### config.mk
export PLATFORM = asap7
export DESIGN_NAME = free_list
export DESIGN_NICKNAME = d
export VERILOG_FILES = /design/src/rtl/free_list.sv
export SDC_FILE = /design/constraint.sdc
export NUM_CORES = 1
export LEC_CHECK = 0
export BUFFER_PORTS_ARGS = -buffer_cell BUFx2_ASAP7_75t_R
export CAP_MARGIN = 5
export CORE_UTILIZATION = 57
export CORNER = TC
export DETAILED_ROUTE_END_ITERATION = 8
export GPL_TIMING_DRIVEN = 0
export PLACE_DENSITY = 0.85
export SETUP_SLACK_MARGIN = 10.0
export SLEW_MARGIN = 25
export SYNTH_ARGS = -nofsm -noshare
export SYNTH_HDL_FRONTEND = slang
export SYNTH_SLANG_ARGS = --single-unit
### constraint.sdc
# times in ps, capacitances in fF
create_clock -name clk -period 1110 [get_ports clk]
set_input_delay 222 -clock clk [delete_from_list [all_inputs] [get_ports clk]]
set_output_delay 222 -clock clk [all_outputs]
set_load 1 [all_outputs]
### src/rtl/free_list.sv
// free_list: circular FIFO of free physical register tags feeding the RAT at rename.
// Optional macro FREE_LIST_CHECK_EN adds an in-list vector and a registered illegal-free flag.
module free_list #(
  parameter int ARCH_REGS = 32,
  parameter int PHYS_REGS = 64,
  parameter int TAG_W     = $clog2(PHYS_REGS),
  parameter int DEPTH     = PHYS_REGS - ARCH_REGS,
  parameter int CNT_W     = $clog2(DEPTH) + 1
) (
  input  logic             clk,
  input  logic             rst,
  input  logic             alloc_req,
  output logic             alloc_valid,
  output logic [TAG_W-1:0] alloc_tag,
  input  logic             free_we,
  input  logic [TAG_W-1:0] free_tag,
  output logic [CNT_W-1:0] free_count,
  output logic             full,
  output logic             free_err
);

  localparam int               PTR_W    = (DEPTH > 1) ? $clog2(DEPTH) : 1;
  localparam logic [CNT_W-1:0] CNT_FULL = CNT_W'(DEPTH);
  localparam logic [PTR_W-1:0] PTR_LAST = PTR_W'(DEPTH - 1);

  logic [TAG_W-1:0] r_mem [DEPTH];
  logic [PTR_W-1:0] r_head;
  logic [PTR_W-1:0] r_tail;
  logic [CNT_W-1:0] r_count;

  logic w_full;
  logic w_alloc_fire;
  logic w_full_block;
  logic w_free_acc;

  assign w_full       = (r_count == CNT_FULL);
  assign alloc_valid  = (r_count != '0);
  assign alloc_tag    = r_mem[r_head];
  assign w_alloc_fire = alloc_req && alloc_valid;
  // A free into a full list only fits when the head slot is vacated this same cycle.
  assign w_full_block = w_full && !w_alloc_fire;
  assign w_free_acc   = free_we && (free_tag != '0) && !w_full_block;

  assign free_count = r_count;
  assign full       = w_full;

  always_ff @(posedge clk or posedge rst) begin
    if (rst) begin
      for (int i = 0; i < DEPTH; i++) begin
        r_mem[i] <= TAG_W'(ARCH_REGS + i);
      end
    end else if (w_free_acc) begin
      r_mem[r_tail] <= free_tag;
    end
  end

  always_ff @(posedge clk or posedge rst) begin
    if (rst) begin
      r_head  <= '0;
      r_tail  <= '0;
      r_count <= CNT_FULL;
    end else begin
      if (w_alloc_fire) begin
        r_head <= (r_head == PTR_LAST) ? '0 : r_head + 1'b1;
      end
      if (w_free_acc) begin
        r_tail <= (r_tail == PTR_LAST) ? '0 : r_tail + 1'b1;
      end
      unique case ({w_alloc_fire, w_free_acc})
        2'b10:   r_count <= r_count - 1'b1;
        2'b01:   r_count <= r_count + 1'b1;
        default: r_count <= r_count;
      endcase
    end
  end

`ifdef FREE_LIST_CHECK_EN
  logic [PHYS_REGS-1:0] r_in_list;
  logic                 r_free_err;

  always_ff @(posedge clk or posedge rst) begin
    if (rst) begin
      for (int i = 0; i < PHYS_REGS; i++) begin
        r_in_list[i] <= (i >= ARCH_REGS);
      end
      r_free_err <= 1'b0;
    end else begin
      if (w_alloc_fire) begin
        r_in_list[alloc_tag] <= 1'b0;
      end
      if (w_free_acc) begin
        r_in_list[free_tag] <= 1'b1;
      end
      r_free_err <= free_we && ((free_tag == '0) || r_in_list[free_tag] || w_full_block);
    end
  end

  assign free_err = r_free_err;
`else
  assign free_err = 1'b0;
`endif

endmodule

**Word level (Yosys, flattened, before mapping)**

Index checks and enable logic that the tools add are counted.

- Output and inout port bits: 15
- Bits in registers: 208
- Logic and storage cells: 68
- Input port bits: 10

- Equality and inequality tests: 5
- Order comparisons: 3
- Bitwise operators: 2
- $add $sub $neg: 4
- Reductions and logical operators: 10
- Muxes and demuxes: 9

Operators with widths:

| cell | number |
|---|---|
| 192-bit bitwise mux | 1 |
| 6-bit binary-select mux with 5-bit select | 1 |
| 6-bit demux with 5-bit select | 1 |
| 6-bit 2-to-1 mux | 3 |
| 6-bit >= comparator (second input constant) | 2 |
| 5-bit inverter with 6-bit output | 2 |
| 6-bit one-hot mux with 2 select lines | 1 |
| 6-bit nonzero test | 2 |
| 5-bit by 1-bit adder with 5-bit output (second input constant) | 2 |
| 5-bit equality test (second input constant) | 2 |
| 5-bit 2-to-1 mux | 2 |
| 6-bit by 1-bit adder with 6-bit output (second input constant) | 1 |
| 6-bit equality test (second input constant) | 1 |
| 6-bit by 1-bit < comparator with 1-bit output (second input constant) | 1 |
| 6-bit by 1-bit subtractor with 6-bit output (second input constant) | 1 |
| 1-bit logical AND | 5 |
| 2-bit by 1-bit equality test with 1-bit output (second input constant) | 1 |
| 2-bit equality test (second input constant) | 1 |
| 1-bit logical NOT | 2 |
| 2-bit nonzero test | 1 |

**Logic depth before layout (Yosys ltp)**

Gate-level depths: netlist (run 1).

- Depth in word-level cells: 8
- Depth in mapped cells: 10
- Mapped depth without buffers: 8

**Worst setup path before layout (run 1)**

OpenSTA, ideal clock, no wires.

- Path kind: flip-flop to output port
- Start point: reg r_head[0]
- End point: out alloc_tag[3]
- Setup slack: 616.1 ps
- Arrival time: 271.9 ps
- Path buffers: 2
- Cell stages (with the launch flop): 8
- Data required time: 888.0 ps
- Path through: DFFASRHQNx1 INVx2 BUFx2 BUFx2 OA211x2 OR3x1 AO33x2 OR2x2

- Cells in the longest elaborated chain, start to end: 4

Ends and longest elaborated chain:

| what | line | source |
|---|---|---|
| start: declaration | 27 | `logic [PTR_W-1:0] r_head;` |
| start signal: assignment | 64 | `r_head <= (r_head == PTR_LAST) ? '0 : r_head + 1'b1;` |
| 5-bit inverter with 6-bit output (not written as such) | 38 | `assign alloc_tag = r_mem[r_head];` |
| 6-bit binary-select mux with 5-bit select | 38 |  |
| 6-bit 2-to-1 mux (not written as such) (2 in a row) | 38 |  |
| end: declaration | 14 | `output logic [TAG_W-1:0] alloc_tag,` |

Every way passes these cells. The select of a mux whose other input is x is not followed.

**Final worst setup path (run 1)**

Same ends and word-level chain as after synthesis.

==> results.cfg, run 1 <==
[finish]
nFillCells = 1551
area.sequential_um2 = 78.8
area_growth_pct = 12.6
n_antenna_cell = 0
layout-drive-gt1-share_pct = 35.9
final_nets = 1557
multiInputGateArea_um2 = 79.4

[setup_path]
cpMostUsedCell = BUFx2
startpoint = r_head[0]
path_class = flip-flop to primary output
rrSetupSlack_ps = 729
worstSetupEndpointType = primary output
cp.arrival_ps = 459
cpLargestDelayFamily = buffers and inverters
r2r-end = free_count[2]
slowest_delay_ps = 88
path_cells = INVx2 -> BUFx2 -> BUFx2 -> OA211x2 -> OR3x1 -> AO33x2 -> OR2x2 -> BUFx2
cp.depth = 8
crit_fanout = 10
reg2regPathDepth = 10
cp_slowest_cell = DFFASRHQNx1
worst-path-buf-inv = 4
r2r_start = free_count[1]
start_kind = flip-flop
cp_data_required_time_ps = 888

[clock_tree]
ctsResizeCount = 0
clock-sinks = 208
clockBufferDepth = 3
numCtsBuffers = 25
htree_levels = 1
clock-root-buffer = BUFx4
holdBufCountCts = 0
cts_setup_buffers = 0
cts.clk_slew.worst_paths_ps = 17
cts_tree = built
worstSkewPairLatency_ps = 99

[power_and_ir_drop]
irDropWorstVdd_mv = 1.73
clkPwrFrac_pct = 14.4
intPower_uw = 820
p_leak_nw = 136
p_seq_share_pct = 34.5
power.switching_uw = 493
powerDensity_nw_per_um2 = 6570
p_comb_share_pct = 51.1
p_sw_share_pct = 37.5

[synthesis]
ys_ff_latch = 208
ys_seq_area_share_pct = 44.4
synth_area_um2 = 177
synth_xor_area_share_pct = 1.12
synth_comb_area_leader = simple AND/OR/NAND/NOR gates
yosysTopAreaCellShare_pct = 44.4
yosys.area_share.simple_pct = 24.3
synth_compound_area_share_pct = 19.2
synth_adder_area_share_pct = 0.115
syn_inst = 1287
yosysUniqueCellTypes = 38
yosysWarnings = 1
syn_avg_cell_area_um2 = 0.138
synthTopCellsByArea = DFFASRHQNx1 44%, OA21x2 11%, OR5x1 7.3%
synth_top_cell_by_area = DFFASRHQNx1

[sta]
hold_violations = 0
finalMaxSlewViolations = 0
holdWs_ps = 70.6
min_period_ps = 681
relSlewSlack_pct = 56.9
clock_skew_ps = 7.37
tns_ps = 0
finalSetupViolations = 0
worstMarginPinSlew_ps = 138
max_freq_mhz = 1470
rsz0062_at_grt = false
period_share_pct = 61.3

[floorplan]
die-area_um2 = 386
coreArea_um2 = 309
std_cell_rows = 65
fp.dieW_um = 19.6
die-height_um = 19.6
io_pins = 25
start_util_pct = 57.4

[worst_hold_path]
min-delay-start = r_mem[55]
whs_endpoint = r_mem[55]
worstHoldPathCells = 2
hp-class = flip-flop to flip-flop

[global_route]
grt_pass1_wl_mm = 7.05
grt_pass1_vias = 12400
grt_overflow_total = 0
grt_max_degree = 60
grt_use_total_pct = 14.8

[detailed_routing]
drt_first_iter_violations = 530
dr_total_vias = 14300
post_drt_wl_per_cell_um = 2.83
first_pass_iters = 4
viasPerCell = 8.44
routed_wl_mm = 4.80
ant_nets = 0
drc = 0

[place]
dpl.hpwl_mm = 3.52
io_buffers = 22
gp_congestion = 0.671

[run_status]
status = finished, final reports clean

[run]
max-cap-violations = 0
flip-flops by register name, indices dropped and copies added (netlist names):
name,count
r_mem,192
r_tail,5
r_head,5
free_count,6
through the flow:
step           util, %  worst slack (ps)  instances  instance area, µm²  power (mW)
2_1_floorplan        -               395       1494                 187       0.993
3_3_place_gp      62.1               243       1646                 192        1.10
3_5_place_dp      62.6               548       1649                 193        1.11
4_1_cts           64.7               440       1693                 200        1.30
5_1_grt           64.7               429       1693                 200        1.34
6_report          64.7               429       1693                 200        1.31
routing by layer:
layer	track usage, %	share of wire, %	wire [µm]	vias to the layer above
M1	-	-	-	4861
M2	33.0	27	1320	7627
M3	30.8	49	2370	1593
M4	4.17	18	882	200
M5	3.99	4.4	213	10
M6	0.641	0.31	15	2
M7	0.0878	0	0	-
power by group through the flow:
stage / combinational (mW) / sequential, mW / clock (mW)
after detailed placement: 0.655 / 0.457 / 0
after global routing: 0.688 / 0.458 / 0.195
after CTS: 0.657 / 0.453 / 0.188
after floorplan: 0.543 / 0.450 / 0
final: 0.671 / 0.454 / 0.189
after global placement: 0.644 / 0.458 / 0
worst reg2reg max path: stages, from the launching register on:
cell,delay [ps]
DFFASRHQNx1,79
AND5x2,56
AND3x2,39
BUFx6f,24
OR3x1,21
BUFx6f,21
FAx1,25
INVx1,23
AO31x2,28
AO22x2,23
XNOR2x1,22
cells in the mapped netlist:
master / count
AND2x2: 12
AND3x1: 3
AND3x2: 1
AND4x1: 3
AND4x2: 20
AND5x1: 2
AND5x2: 1
AO21x1: 2
AO22x2: 2
AO31x2: 1
AO33x2: 12
AOI21x1: 2
BUFx2: 88
BUFx3: 17
BUFx4f: 4
BUFx6f: 16
DFFASRHQNx1: 208
FAx1: 1
INVx1: 188
INVx2: 3
NAND2x1: 139
NAND3x1: 1
NOR2x1: 10
NOR2x2: 2
OA211x2: 96
OA21x2: 196
OAI21x1: 2
OR2x2: 10
OR2x6: 1
OR3x1: 75
OR4x1: 43
OR4x2: 1
OR5x1: 111
TIEHIx1: 1
TIELOx1: 1
XNOR2x1: 4
XNOR2x2: 7
XOR2x2: 1
logic make-up (layout without fill, tap and decap cells):
logic type | after synthesis | count (layout)
fa+ha+maj | 1 | 1
xor+xnor | 12 | 12
buf+inv | 316 | 385
compound gates | 313 | 313
simple gates | 435 | 435
other cells | 2 | 209
flops | 208 | 208
placed cells by master, fill, tap and decap left out, drive strengths merged:
| cell | synthesis | routed |
|---|---|---|
| XNOR2 | 11 | 11 |
| NAND2 | 139 | 139 |
| OAI21 | 2 | 2 |
| OA211 | 96 | 96 |
| DFFASRHQN | 208 | 208 |
| NOR2 | 12 | 12 |
| INV | 191 | 192 |
| OR3 | 75 | 75 |
| OA21 | 196 | 196 |
| AND3 | 4 | 4 |
| OR2 | 11 | 11 |
| TIEHI | 1 | 208 |
| AND4 | 23 | 23 |
| BUF | 125 | 193 |
| AO21 | 2 | 2 |
| NAND3 | 1 | 1 |
| AO31 | 1 | 1 |
| OR4 | 44 | 44 |
| TIELO | 1 | 1 |
| OR5 | 111 | 111 |
| FA | 1 | 1 |
| AO22 | 2 | 2 |
| XOR2 | 1 | 1 |
| AO33 | 12 | 12 |
| AND2 | 12 | 12 |
| AND5 | 3 | 3 |
| AOI21 | 2 | 2 |
cell type report:
type,instances,share of cell area (%)
clock buffers,43,3.24
tie cells,209,4.57
plain buffers,125,5.35
repair buffers,25,1.46
well taps,130,1.90
multi-input cells,761,39.7
inverters,191,4.25
flip-flops and latches,208,39.4
clock inverters,1,0.0365
worst max path at each step:
stage / end / slack, ps
floorplan: free_count[5] / 395
global placement: r_mem[82] / 243
detailed placement: alloc_tag[3] / 548
CTS: alloc_tag[3] / 440
global route: alloc_tag[3] / 429
finish: alloc_tag[3] / 429
Power figures use the tool's default switching activity.
==> run 2, diff against run 1 <==
--- a/config.mk
+++ b/config.mk
@@ -5,6 +5,7 @@
 export SDC_FILE = /design/constraint.sdc
 export NUM_CORES = 1
 export LEC_CHECK = 0
+export ABC_AREA = 1
 export BUFFER_PORTS_ARGS = -buffer_cell BUFx2_ASAP7_75t_R
 export CAP_MARGIN = 5
 export CORE_UTILIZATION = 57
==> constraint.sdc (replaced) <==
# times in ps, capacitances in fF
create_clock -name clk -period 570 [get_ports clk]
set_input_delay 114 -clock clk [delete_from_list [all_inputs] [get_ports clk]]
set_output_delay 114 -clock clk [all_outputs]
set_load 1 [all_outputs]
==> run 2 against run 1 <==
Sequential power increased by 87%. Setup slack worse by 400 ps. Power increased by 90%. Area after synthesis fell by 5.1%. Design area is 4.6% lower. Critical path depth increased by 2. Critical endpoint is now alloc_tag[2]. Largest power group unchanged.
==> results.cfg, run 2 <==
[run_status]
status = finished, final reports clean

[clock_tree]
worstSkewPairLatency_ps = 100
clock-root-buffer = BUFx4
clock-sinks = 208
cts_tree = built
numCtsBuffers = 25
clockBufferDepth = 3
cts_setup_buffers = 0
cts.clk_slew.worst_paths_ps = 16
htree_levels = 1

[synthesis]
syn_avg_cell_area_um2 = 0.142
yosys.area_share.simple_pct = 17.2
netlist_top_cells_count = 211 x OA21x2, 208 x DFFASRHQNx1, 206 x AO21x1, 145 x NAND2x1, 93 x INVx1
ys.flop_type = DFFASRHQNx1
async_reset_ff_share_pct = 100
synth_area_um2 = 168
synth_most_common_cell = OA21x2
yosysTopAreaCellShare_pct = 46.8
synthTopCellsByArea = DFFASRHQNx1 47%, OA21x2 13%, AO21x1 11%
synth_comb_area_leader = compound AO/OA/AOI/OAI gates
ys_seq_area_share_pct = 46.8
synth_compound_area_share_pct = 26.1
yosysWarnings = 1
ys_ff_latch = 208
synth_top_cell_by_area = DFFASRHQNx1
syn_inst = 1187
synth_adder_area_share_pct = 0.199
synth_xor_area_share_pct = 1.52
yosysUniqueCellTypes = 34

[sta]
period_share_pct = 94.1
finalMaxSlewViolations = 0
rsz0062_at_grt = false
relSlewSlack_pct = 35.7
tns_ps = 0
clock_skew_ps = 7.04
max_freq_mhz = 1860
worstMarginPinSlew_ps = 206
hold_violations = 0
min_period_ps = 536
finalSetupViolations = 0

[detailed_routing]
post_drt_wl_per_cell_um = 2.57
dr_total_vias = 12300
wl_m2_mm = 1.22
drc = 0
viasPerCell = 7.74
dr_wl_m3_mm = 2.04
ant_nets = 0
routed_wl_mm = 4.09
first_pass_iters = 6
m4WireLength_um = 741
drt_first_iter_violations = 383

[setup_path]
rrSetupSlack_ps = 183
cp_data_required_time_ps = 456
path_class = flip-flop to primary output
crit_fanout = 19
r2r_start = free_count[4]
reg2regPathDepth = 9
start_kind = flip-flop
cp.arrival_ps = 422
startpoint = r_head[0]
r2r-end = r_mem[31]
worstSetupEndpointType = primary output
critPathCapture = alloc_tag[2]

[power_and_ir_drop]
irDropWorstVdd_mv = 4.81
power.switching_uw = 921
intPower_mw = 1.58
clkPwrFrac_pct = 15.1
powerDensity_nw_per_um2 = 13100
p_seq_share_pct = 34.0
p_total_mw = 2.50
p_comb_share_pct = 50.9
p_leak_nw = 138
p_sw_share_pct = 36.9

[floorplan]
die-area_um2 = 368
die-height_um = 19.2
io_pins = 25
coreArea_um2 = 291
fp.dieW_um = 19.2
std_cell_rows = 63
start_util_pct = 57.8

[run]
max-cap-violations = 0

[global_route]
grt.busiest_layer = M2
grt_use_total_pct = 13.5
use_m4_pct = 4.03
grt_pass1_wl_mm = 6.16
grt_overflow_total = 0
grt_pass1_vias = 11000
grt_use_m3_pct = 28.3
grt_max_degree = 83
grt_use_m2_pct = 32.0

[finish]
n_antenna_cell = 0
final_nets = 1456
layout_common_cells = 211 x OA21x2, 208 x DFFASRHQNx1, 208 x TIEHIx1
area.sequential_um2 = 78.8
area_growth_pct = 13.2
multiInputGateArea_um2 = 75.8
layout_commonest_cell = OA21x2
top_register = r_mem
largest_reg_flops = 192
layout-drive-gt1-share_pct = 28.8
nFillCells = 1474

[worst_hold_path]
hp-class = input port to async pin

[place]
dpl.hpwl_mm = 2.82
io_buffers = 23
gp_congestion = 0.633
[run 2: cells by family (layout without fill, tap and decap cells)]
group | count (synthesis) | in the layout
buffers and inverters | 191 | 261
AO/OA/AOI/OAI | 454 | 454
AND/OR/NAND/NOR | 314 | 314
other | 2 | 209
adder cells (fa/ha/maj) | 2 | 2
XOR/XNOR | 16 | 16
flip-flops | 208 | 208
[run 2: power by group through the flow]
stage | registers [mW] | clock network [mW] | logic, mW
after floorplan | 0.838 | 0 | 1.05
after global placement | 0.858 | 0 | 1.23
after detailed placement | 0.855 | 0 | 1.25
after CTS | 0.848 | 0.375 | 1.25
after global routing | 0.859 | 0.389 | 1.31
final | 0.850 | 0.376 | 1.27
[run 2: worst min path at each step]
stage,from,to,slack [ps],cells past startpoint
6_report,rst,r_mem[43],24,2
5_1_grt,rst,r_mem[43],22,2
4_1_cts,rst,r_mem[43],31,2
3_5_place_dp,r_mem[114],r_mem[114],69,2
3_3_place_gp,r_mem[126],r_mem[126],69,2
2_1_floorplan,r_mem[5],r_mem[5],68,2
[run 2: critical path, cell delays in order, from the launching register on]
cell and delay [ps]:
DFFASRHQNx1 58, BUFx2 33, INVx2 23, BUFx3 46
OA21x2 34, OA21x2 21, OR3x1 21, AOI21x1 12
AO21x1 29, AO21x1 23, BUFx2 20
[run 2: timing repair]
item,in CTS,in global routing
hold buffers,0,0
endpoints found under the setup margin,6,6
gates resized for setup,3,3
[run 2: final cells by class]
cell class / count / share of cell area, %
clock buffer: 45 / 3.54
timing repair buffer: 25 / 1.34
tie: 209 / 4.80
clock inverter: 1 / 0.0382
tap: 126 / 1.93
buffer: 94 / 4.89
inverter: 96 / 2.33
sequential: 208 / 41.4
multi-input combinational: 786 / 39.8
[run 2: through the flow]
step | instances | instance area, µm² | utilization (%) | hold slack (ps) | setup WS, ps
2_1_floorplan | 1394 | 177 | - | 67.6 | 125
3_3_place_gp | 1543 | 183 | 62.8 | 69.0 | 12.2
3_5_place_dp | 1545 | 184 | 63.1 | 69.3 | 98.4
4_1_cts | 1590 | 191 | 65.5 | 31.0 | 14.8
5_1_grt | 1590 | 191 | 65.5 | 22.4 | 19.7
6_report | 1590 | 191 | 65.5 | 23.8 | 33.7
[run 2: routing by layer]
| layer | up-vias | share of wire [%] |
|---|---|---|
| M7 | - | 0 |
| M6 | 0 | 0.29 |
| M5 | 10 | 1.8 |
| M4 | 83 | 18 |
| M3 | 1220 | 50 |
| M2 | 6772 | 30 |
| M1 | 4227 | - |
==> run 3, diff against run 2 <==
--- a/config.mk
+++ b/config.mk
@@ -8,6 +8,7 @@
 export ABC_AREA = 1
 export BUFFER_PORTS_ARGS = -buffer_cell BUFx2_ASAP7_75t_R
 export CAP_MARGIN = 5
+export CORE_ASPECT_RATIO = 0.7
 export CORE_UTILIZATION = 57
 export CORNER = TC
 export DETAILED_ROUTE_END_ITERATION = 8
==> run 3 against run 2 <==
Clock power is 9.6% lower. Power is 1.3% lower. Wire length is 2.3% higher. Die area is 0.30% higher. Count of clock-buffer cells in the layout is 3 lower. Register-to-register slack hardly changed. Combinational power hardly changed. Clock skew is 1.1 ps higher.
==> results.cfg, run 3 (synthesis results as in run 2) <==
[detailed_routing]
post_drt_wl_per_cell_um = 2.67
drc = 0
viasPerCell = 7.88
routed_wl_mm = 4.18
ant_nets = 0
dr_total_vias = 12300
drt_first_iter_violations = 405
first_pass_iters = 4

[power_and_ir_drop]
powerDensity_nw_per_um2 = 13000
p_total_mw = 2.47
irDropWorstVdd_mv = 4.57
p_leak_nw = 137

[run]
max-cap-violations = 0

[setup_path]
critPathCapture = alloc_tag[5]
cp.arrival_ps = 427
cp_slowest_cell = DFFASRHQNx1
path_cells = BUFx2 -> INVx2 -> BUFx3 -> BUFx3 -> AO21x1 -> AOI21x1 -> AO21x1 -> AO21x1 -> OA22x2 -> BUFx2
cp_data_required_time_ps = 456
r2r-end = r_mem[29]
slowest_delay_ps = 55
crit_fanout = 10
worstSetupEndpointType = primary output
r2r_start = free_count[0]
start_kind = flip-flop
startpoint = r_head[0]
cpMostUsedCell = AO21x1
reg2regPathDepth = 9
rrSetupSlack_ps = 181
path_class = flip-flop to primary output

[sta]
holdWs_ps = 30.7
finalSetupViolations = 0
tns_ps = 0
relSlewSlack_pct = 52.1
min_period_ps = 541
finalMaxSlewViolations = 0
rsz0062_at_grt = false
hold_violations = 0
period_share_pct = 94.9
max_freq_mhz = 1850
worstMarginPinSlew_ps = 153
clock_skew_ps = 8.11

[finish]
area_growth_pct = 12.4
n_antenna_cell = 0
layout-drive-gt1-share_pct = 28.6
top_register = r_mem
layout_common_cells = 211 x OA21x2, 208 x DFFASRHQNx1, 208 x TIEHIx1
nFillCells = 1477
largest_reg_flops = 192
final_nets = 1456
fin_util_pct = 65.8
layout_commonest_cell = OA21x2
stdcell_count = 1565

[worst_hold_path]
hp-class = input port to async pin

[global_route]
grt_pass1_vias = 10800
grt_use_total_pct = 13.7
grt_overflow_total = 0
grt_pass1_wl_mm = 6.21
grt_max_degree = 76

[clock_tree]
clock-sinks = 208
cts_tree = built
clock-root-buffer = BUFx4
htree_levels = 1
cts_setup_buffers = 0
numCtsBuffers = 24
cts.clk_slew.worst_paths_ps = 17
clockBufferDepth = 3
worstSkewPairLatency_ps = 99

[floorplan]
std_cell_rows = 52
io_pins = 25
fp.dieW_um = 22.5
die-height_um = 16.4
start_util_pct = 58.6
die-area_um2 = 369
coreArea_um2 = 287

[place]
gp_congestion = 0.633
io_buffers = 23
placedCellCount = 1523
dpl.hpwl_mm = 2.93

[run_status]
status = finished, final reports clean
## run 3: changes by cell type in the layout (fill, tap and decap cells not counted), sizes merged
cell	before	now
INV	97	96
BUF	164	162
## run 3: what timing repair did
item,CTS,global route
setup endpoints to repair,3,5
hold buffers,0,0
hold endpoints to repair,0,0
gates resized for setup,3,4
## run 3: per-stage QoR
step | instance area [µm²] | worst slack [ps]
6_report | 189 | 28.9
4_1_cts | 189 | 9.75
2_1_floorplan | 177 | 125
3_5_place_dp | 183 | 105
3_3_place_gp | 182 | -2.50
5_1_grt | 189 | 14.5
## run 3: final cells by class
| cell class | instances | area (µm²) | area share [%] |
|---|---|---|---|
| multi-input cells | 786 | 75.8 | 40.1 |
| inverters | 96 | 4.45 | 2.35 |
| repair buffers | 25 | 2.55 | 1.35 |
| tie cells | 209 | 9.14 | 4.83 |
| plain buffers | 95 | 9.42 | 4.98 |
| well taps | 104 | 3.03 | 1.60 |
| flip-flops and latches | 208 | 78.8 | 41.7 |
| clock buffers | 42 | 5.93 | 3.14 |
## run 3: report_power, final
group	internal [mW]	leakage, nW	switching, mW	total (mW)
clock	0.190	7.69	0.150	0.340
combinational	0.649	91.2	0.622	1.27
sequential	0.707	38.1	0.146	0.854
## run 3: worst min path at each step
stage,to,slack (ps),cells past startpoint
after detailed placement,r_mem[173],69,2
after global routing,r_mem[43],29,2
final,r_mem[43],31,2
after floorplan,r_mem[5],68,2
after global placement,r_mem[114],69,2
after CTS,r_mem[26],33,2
## run 3: layer usage
layer / routed length, µm / share of wire [%] / global-route usage [%]
M4: 909 / 22 / 6.63
M6: 8 / 0.19 / 0
M3: 1870 / 45 / 25.4
M7: 0 / 0 / 0
M2: 1320 / 32 / 34.1
M5: 73 / 1.7 / 1.55
## run 3: critical path, delay by kind of cell, from the launching register on
family                 cells  cell delay, ps
buffers and inverters      5             146
AO/OA/AOI/OAI              5             123
flip-flops                 1              55
